--- src/rtl/tog_pulse_rx.sv ---
// Receive end of a toggle-encoded event link: synchronise, detect level changes,
// and queue the resulting events behind a valid/ready pop with overrun tracking.
module tog_pulse_rx #(
  parameter int unsigned SYNC_STAGES = 2,
  parameter int unsigned CNT_W       = 8,
  parameter int unsigned PEND_W      = 3
) (
  input  logic              clk,
  input  logic              reset,
  input  logic              tog_in,
  input  logic              en,
  input  logic              clr_overrun,
  input  logic              evt_ready,
  output logic              evt_pulse,
  output logic              evt_valid,
  output logic [PEND_W-1:0] pend_cnt,
  output logic [CNT_W-1:0]  evt_total,
  output logic              overrun,
  output logic              tog_level
);

  localparam int unsigned       ARM_W    = $clog2(SYNC_STAGES + 1);
  localparam logic [ARM_W-1:0]  ARM_LAST = ARM_W'(SYNC_STAGES);
  localparam logic [PEND_W-1:0] PEND_MAX = '1;

  typedef enum logic {
    ARM,
    RUN
  } state_t;

  state_t                 state;
  logic [ARM_W-1:0]       arm_cnt;
  logic [SYNC_STAGES-1:0] sync_q;
  logic                   prev;

  logic push;
  logic pop;
  logic full;
  logic ovr_set;

  assign tog_level = sync_q[SYNC_STAGES-1];
  assign evt_valid = (pend_cnt != '0);

  // Queue controls: the registered pulse is the push.
  assign push    = evt_pulse;
  assign pop     = evt_valid & evt_ready;
  assign full    = (pend_cnt == PEND_MAX);
  assign ovr_set = push & full & ~pop;

  always_ff @(posedge clk) begin
    if (reset) begin
      state     <= ARM;
      arm_cnt   <= '0;
      sync_q    <= '0;
      prev      <= 1'b0;
      evt_pulse <= 1'b0;
      pend_cnt  <= '0;
      evt_total <= '0;
      overrun   <= 1'b0;
    end else begin
      sync_q <= {sync_q[SYNC_STAGES-2:0], tog_in};
      prev   <= tog_level;

      // ARM lets prev settle onto the synchronised level before detecting edges.
      case (state)
        ARM: begin
          evt_pulse <= 1'b0;
          if (arm_cnt == ARM_LAST) begin
            state <= RUN;
          end else begin
            arm_cnt <= arm_cnt + ARM_W'(1);
          end
        end
        RUN: begin
          evt_pulse <= en & (tog_level ^ prev);
        end
        default: begin
          state     <= ARM;
          evt_pulse <= 1'b0;
        end
      endcase

      case ({push, pop})
        2'b10: if (!full) pend_cnt <= pend_cnt + PEND_W'(1);
        2'b01: pend_cnt <= pend_cnt - PEND_W'(1);
        default: pend_cnt <= pend_cnt;
      endcase

      if (push) begin
        evt_total <= evt_total + CNT_W'(1);
      end

      // A set in the same cycle as a clear request wins.
      overrun <= ovr_set | (overrun & ~clr_overrun);
    end
  end

endmodule

--- config.mk ---
export PLATFORM = asap7
export DESIGN_NAME = tog_pulse_rx
export DESIGN_NICKNAME = d
export VERILOG_FILES = /design/src/rtl/tog_pulse_rx.sv
export SDC_FILE = /design/constraint.sdc
export NUM_CORES = 1
export LEC_CHECK = 0
export ABC_CLOCK_PERIOD_IN_PS = 180
export BUFFER_PORTS_ARGS = -buffer_cell BUFx2_ASAP7_75t_R
export CORE_MARGIN = 1
export CORE_UTILIZATION = 50
export CORNER = BC
export CTS_CLUSTER_DIAMETER = 20
export CTS_CLUSTER_SIZE = 14
export DETAILED_ROUTE_END_ITERATION = 16
export PLACE_DENSITY_LB_ADDON = 0.25
export SLEW_MARGIN = 20
export SYNTH_ARGS = -nofsm -noshare
export SYNTH_HDL_FRONTEND = slang
export SYNTH_SLANG_ARGS = --single-unit
--- constraint.sdc ---
# times in ps, capacitances in fF
create_clock -name clk -period 180 [get_ports clk]
set_input_delay 18 -clock clk [delete_from_list [all_inputs] [get_ports clk]]
set_output_delay 18 -clock clk [all_outputs]
set_load 3 [all_outputs]
# --- After elaboration in Yosys (flattened, before gate mapping) ---
# Index checks and enable logic that the tools add are counted.
totals:
  inputBits: 6
  romBits: 0
  latchBits: 0
  word_cells: 37
  memories: 0
  ff_bits: 19
  ram_bits: 0
  output_inout_bits: 15
classes:
  n_bitwise: 11
  n_shift: 0
  n_reduce_logical: 4
  n_div: 0
  muxes: 5
  n_addsub: 4
  n_lt_le_gt_ge: 0
  mul: 0
  eq_ne: 5
op_table:
  columns: ["cell", "count"]
  rows:
  - ["$add 8x1->8 const B", 1]
  - ["$pmux 3 s2", 1]
  - ["$and 1x1->1", 5]
  - ["$eq 2x2->1 const B", 2]
  - ["$not 1->1", 4]
  - ["$reduce_and 2->1", 2]
  - ["$add 3x1->3 const B", 1]
  - ["$eq 3x3->1 const B", 1]
  - ["$mux 3", 1]
  - ["$reduce_bool 3->1", 1]
  - ["$sub 3x1->3 const B", 1]
  - ["$add 2x1->2 const B", 1]
  - ["$eq 2x1->1 const B", 1]
  - ["$mux 1", 2]
  - ["$ne 2x2->1 const B", 1]
  - ["$pmux 1 s2", 1]
  - ["$reduce_bool 2->1", 1]
  - ["$or 1x1->1", 1]
  - ["$xor 1x1->1", 1]

# --- Depth between registers and ports, before layout ---
# Gate-level depths: netlist of run 1.
depth:
  depth_word: 5
  mapped_depth: 5
  ltp_nobuf: 4

# --- Worst setup path before layout of run 1 ---
# OpenSTA, ideal clock, no wires.
synth_path:
  path_kind: "flip-flop to flip-flop"
  start: "register evt_total[0]"
  end: "register evt_total[7]"
  t_arrival_ps: 143.5
  period_less_slack_ps: 158.4
  path_buffers: 0
  path_stages_with_launch: 5
  t_required_ps: 165.1
  setup_time_ps: 14.9
  setup_slack_ps: 21.6
  path_cell_list: "DFFHQNx1 -> OR4x2 -> OR5x1 -> XNOR2x1 -> AND2x4"
synth_between:
  elab_chain_cells: 1
synth_rtl:
  columns: ["item", "line", "source"]
  rows:
  - ["start: declaration", "17", "output logic [CNT_W-1:0] evt_total,"]
  - ["start signal: assignment", "90", "evt_total <= evt_total + CNT_W'(1);"]
  - ["$add 8x1->8", "90", null]
# Every way passes these cells.
# A chain may end at the register's enable or synchronous reset.

# --- Worst setup path after layout of run 1 ---
layout_path:
  start: "register pend_cnt[1]"
  end: "output port evt_valid"
layout_between:
  elab_chain_cells: 1
layout_rtl:
  columns: ["item", "line", "source"]
  rows:
  - ["start: declaration", "16", "output logic [PEND_W-1:0] pend_cnt,"]
  - ["start signal: assignment", "84", "2'b10: if (!full) pend_cnt <= pend_cnt + PEND_W'(1);"]
  - ["start signal: assignment", "85", "2'b01: pend_cnt <= pend_cnt - PEND_W'(1);"]
  - ["start signal: assignment", "86", "default: pend_cnt <= pend_cnt;"]
  - ["$reduce_bool 3->1", "42", "assign evt_valid = (pend_cnt != '0);"]
  - ["end: declaration", "15", "output logic evt_valid,"]
# Every way passes these cells.

==> results.json, run 1 <==
{
  "cts_root_buf": "BUFx2",
  "final_antenna_net_count": 0,
  "post-dp-hpwl_microns": 148.6,
  "final_common_cell": "BUFx2",
  "synth_nets": 111,
  "fin_ws_ps": 10.44,
  "synth_warnings": 1,
  "syn2layout_area_growth_pct": 22.37,
  "fin_nets": 135,
  "synth_cell_types": 23,
  "insertion_delay_ps": 33,
  "async_flop_share_pct": 0,
  "nFillCells": 142,
  "p_total_uw": 322.9,
  "cpPeakStageDelay_ps": 56,
  "worstSetupPathType": "reg2out",
  "drtIter0Drc": 52,
  "finalSetupViolations": 0,
  "cellLeakagePower_uw": 0.01000,
  "num_rows": 18,
  "worstPathRequired_ps": 162,
  "postCtsResizedCells": 0,
  "fin_skew_ps": 2.535,
  "max_slew_margin_pct": 76.48,
  "yosys.area.top_type_share_pct": 42.51,
  "fin_crit_sh_pct": 94.20,
  "synth_area_sq_um": 13.04,
  "path_max_fanout": 7,
  "clk_path_buf_depth": 2,
  "synth-main-ff-cell": "DFFHQNx1",
  "avgViaCountPerCell": 5.341,
  "synth_xor_area_share_pct": 5.145,
  "avgSynthCellArea_sq_um": 0.1241,
  "path_buf_inv": 3,
  "track_usage_pct": 4.885,
  "synth_area_leaders": "DFFHQNx1 43%, AND3x1 6.7%, INVx1 6.0%",
  "io_buffers": 20,
  "synth_comb_area_leader": "simple AND/OR/NAND/NOR gates",
  "crit_family": "flip-flops",
  "synthCells": 105,
  "grt_overflow": 0,
  "utilization_pct": 64.66,
  "worst_setup_path_end_kind": "output pin",
  "cts_sinks": 19,
  "synth-simple-area-share_pct": 31.21,
  "routed_wl_microns": 187,
  "start_kind": "flop",
  "drv_cap": 0,
  "ys_seq_area_share_pct": 42.51,
  "drc": 0,
  "dp_slack_ps": 17.53,
  "synth_seq_cells": 19,
  "diodes": 0,
  "wl_per_cell_microns": 1.140,
  "synth_adder_area_share_pct": 0,
  "ios": 21,
  "grt_max_degree": 15,
  "worstMarginPinSlew_ps": 75.26,
  "fp.dieW_microns": 7.105,
  "outcome": "completed",
  "drtPass1Iterations": 2,
  "synth_compound_area_share_pct": 11.30,
  "gp_congestion": 0.4905,
  "path_cells": "BUFx3 > AND3x1 > INVx1 > BUFx2",
  "yosys.area.top_type": "DFFHQNx1",
  "min_period_ps": 169.6,
  "timing.final.hold_violations": 0,
  "dpl.cell_count": 157,
  "finalNonFillerCells": 164,
  "cts_buffers": 3,
  "max_freq_ghz": 5.898,
  "cts_tree": "done",
  "grt_pass1_vias": 889,
  "die_h_microns": 7.105,
  "start_util_pct": 52.84,
  "layout-drive-gt1-share_pct": 36.72,
  "cp_data_arrival_time_ps": 152,
  "p_per_area_nw_per_um2": 20240,
  "drv_slew": 0,
  "core_sq_um": 24.67,
  "rsz0062_at_grt": "false",
  "holdCritPathClass": "in2reg",
  "vias": 876,
  "grt_first_pass_wirelength_microns": 330,
  "fp.dieArea_sq_um": 50.48,
  "vdd_drop_max_mv": 8.000,
  "tns_ps": 0,
  "clk_pin_slew_ps": 23,
  "crit_slowest_cell": "DFFHQNx1",
  "final_cell_mix": "26 x BUFx2, 19 x DFFHQNx1, 18 x INVx1",
  "h-tree-depth": 1
}
==> layout make-up <==
| type | instances | area [sq um] | share of cell area (%) |
|---|---|---|---|
| inverter | 19 | 0.8456 | 5.302 |
| multi-input combinational | 61 | 6.211 | 38.94 |
| tap | 36 | 1.050 | 6.581 |
| clock buffer | 4 | 0.4520 | 2.834 |
| sequential | 19 | 5.540 | 34.73 |
| timing repair buffer | 25 | 1.852 | 11.61 |
==> layer usage <==
metal,vias up,wire (microns),global-route usage (%)
M6,0,0,0
M5,0,9,1.962
M7,-,0,0
M4,13,16,2.003
M2,439,74,10.58
M1,377,-,-
M3,47,87,9.373
==> worst min-delay path, stage by stage <==
cell	delay (ps)
BUFx2	10
OA21x2	14
NOR2x1	6
==> stage by stage <==
| stage | cell area, sq um | hold slack [ps] |
|---|---|---|
| after CTS | 15.95 | 1.349 |
| after floorplan | 13.03 | 18.13 |
| after detailed placement | 15.28 | 30.94 |
| after global placement | 15.28 | 30.55 |
| final | 15.95 | 1.127 |
| after global routing | 15.95 | 0.2512 |
==> synthesized netlist by cell type (3+ instances only) <==
| cell | count |
|---|---|
| AO21x1 | 4 |
| OA21x2 | 3 |
| INVx1 | 18 |
| AND3x1 | 10 |
| NAND2x1 | 6 |
| AOI21x1 | 3 |
| NOR2x1 | 7 |
| BUFx2 | 6 |
| AND2x2 | 4 |
| DFFHQNx1 | 19 |
| OR3x1 | 6 |
==> state kept, by name, indices dropped and copies added, names as in the netlist <==
signal / flops
sync_q: 2
evt_total: 8
prev: 1
arm_cnt: 2
evt_pulse: 1
overrun: 1
pend_cnt: 3
state: 1
==> power by group <==
part	switching, uW	internal (uW)
Clock	48.9	60.1
Combinational	15.5	19.3
Sequential	9.28	170
==> final timing paths <==
kind / from / to / slack (ps) / cells after the start
setup reg to reg: evt_total[0] / evt_total[7] / 21 / 4
setup / recovery: pend_cnt[1] / evt_valid / 10 / 4
hold reg to reg: sync_q[0] / sync_q[1] / 35 / 1
hold / removal: clr_overrun / overrun / 1 / 3
==> repair_timing <==
action,CTS,global route
endpoints found under the hold margin,7,0
setup buffers,0,0
hold buffers,3,0
==> logic make-up after synthesis <==
group           count (synthesis)
buf+inv                        25
flops                          19
compound gates                 14
xor+xnor                        4
simple gates                   43
(Power assumes the default switching activity.)
==> run 2: changes to the inputs <==
--- a/config.mk
+++ b/config.mk
@@ -8,7 +8,7 @@
 export ABC_CLOCK_PERIOD_IN_PS = 180
 export BUFFER_PORTS_ARGS = -buffer_cell BUFx2_ASAP7_75t_R
 export CORE_MARGIN = 1
-export CORE_UTILIZATION = 50
+export CORE_UTILIZATION = 40
 export CORNER = BC
 export CTS_CLUSTER_DIAMETER = 20
 export CTS_CLUSTER_SIZE = 14
==> results.json, run 2 (synthesis results as in run 1) <==
{
  "cellLeakagePower_uw": 0.01005,
  "path_max_fanout": 11,
  "worstPathRequired_ps": 162,
  "holdCritStartpoint": "tog_in",
  "post-dp-hpwl_microns": 155.3,
  "worstMarginPinSlew_ps": 75.86,
  "cp_data_arrival_time_ps": 145,
  "max_slew_margin_pct": 76.29,
  "insertion_delay_ps": 35,
  "vdd_drop_max_mv": 10.15,
  "io_buffers": 20,
  "drc": 0,
  "outcome": "completed",
  "min_period_ps": 163.4,
  "crit_family": "flip-flops",
  "grt_pass1_vias": 845,
  "fp.dieArea_sq_um": 59.41,
  "crit_slowest_cell": "DFFHQNx1",
  "path_buf_inv": 2,
  "timing.hold.ws_ps": 3.289,
  "vias": 864,
  "final_cell_area_sq_um": 16.14,
  "start_util_pct": 42.57,
  "cp-startpoint": "pend_cnt[1]",
  "clk_pin_slew_ps": 26,
  "final_antenna_net_count": 0,
  "fp.dieW_microns": 7.708,
  "max_freq_ghz": 6.119,
  "core_sq_um": 30.62,
  "ios": 21,
  "die_h_microns": 7.708,
  "finalSetupViolations": 0,
  "drtIter0Drc": 7,
  "worstSetupPathType": "reg2out",
  "finalNonFillerCells": 169,
  "final_cell_mix": "27 x BUFx2, 19 x DFFHQNx1, 18 x INVx1",
  "start_kind": "flop",
  "cts_buffers": 3,
  "avgViaCountPerCell": 5.112,
  "wl_per_cell_microns": 1.237,
  "utilization_pct": 52.71,
  "h-tree-depth": 1,
  "rr_startpoint": "evt_total[2]",
  "dpl.cell_count": 161,
  "dpl-instance-area_sq_um": 15.40,
  "cpPeakStageDelay_ps": 65,
  "r2r_setup_slack_ps": 22,
  "largest_reg_flops": 8,
  "holdCritPathClass": "in2reg",
  "postCtsResizedCells": 0,
  "final_common_cell": "BUFx2",
  "timing.final.hold_violations": 0,
  "tns_ps": 0,
  "track_usage_pct": 4.728,
  "grt_first_pass_wirelength_microns": 352,
  "drtPass1Iterations": 2,
  "top_register": "evt_total",
  "drv_cap": 0,
  "layout-drive-gt1-share_pct": 37.21,
  "hold_buffers": 4,
  "cts_tree": "done",
  "clk_path_buf_depth": 2,
  "num_rows": 20,
  "routed_wl_microns": 209,
  "postCtsSetupRepairBufs": 0,
  "fin_nets": 136,
  "p_per_area_nw_per_um2": 20250,
  "syn2layout_area_growth_pct": 23.82,
  "cts_root_buf": "BUFx2",
  "diodes": 0,
  "drv_slew": 0,
  "rsz0062_at_grt": "false",
  "grt_max_degree": 15,
  "worst_setup_path_end_kind": "output pin",
  "gp_congestion": 0.4781,
  "fin_crit_sh_pct": 90.79,
  "largest_registers": "evt_total: 8 flops, pend_cnt: 3 flops",
  "grt_overflow": 0,
  "path_cells": "AND3x1 > INVx1 > BUFx2",
  "cts_sinks": 19,
  "nFillCells": 176,
  "fin_skew_ps": 3.408
}
-- run 2: changes by cell type in the layout (fill, tap and decap cells not counted) --
cell   previous run  this run
BUFx2            26        27
-- run 2: worst register-to-register path, stage delays in order, from the launching register on --
cell and delay (ps):
DFFHQNx1 45, OR4x2 41, OR5x1 39, XNOR2x1 11
AND2x4 15
-- run 2: through the flow --
stage,total power (uW),worst slack (ps)
after floorplan,213.4,21.57
after global placement,218.4,21.92
after detailed placement,219.1,20.59
after CTS,328.3,16.37
after global routing,334.6,10.29
final,326.9,16.58
-- run 2: routing by layer --
metal / part of all wire (%) / routed length [microns] / GRT usage [%] / vias to the layer above
M2: 38 / 79 / 9.068 / 429
M6: 0 / 0 / 0 / 0
M4: 9.6 / 20 / 2.453 / 14
M1: - / - / - / 378
M7: 0 / 0 / 0 / -
M3: 46 / 97 / 8.946 / 41
M5: 5.3 / 11 / 2.861 / 2
-- run 2: cell type report --
| type | count | area [sq um] | area share, % |
|---|---|---|---|
| inverters | 19 | 0.8456 | 5.239 |
| flip-flops and latches | 19 | 5.540 | 34.33 |
| repair buffers | 26 | 1.925 | 11.92 |
| well taps | 40 | 1.166 | 7.227 |
| clock buffers | 4 | 0.4520 | 2.800 |
| multi-input cells | 61 | 6.211 | 38.48 |
-- run 2: power breakdown --
part	leakage (uW)	total, uW	switching [uW]	internal (uW)
Combinational	0.00657	35.5	15.7	19.8
Clock	0.000359	112	52.2	60.1
Sequential	0.00311	179	9.28	170
Total	0.0100	327	77.2	250
-- run 2: worst paths after layout --
kind | depth (start not counted) | to
worst max-delay path | 3 | evt_valid
worst max register to register | 4 | evt_total[7]
worst min register to register | 1 | sync_q[1]
worst min-delay path | 3 | sync_q[0]
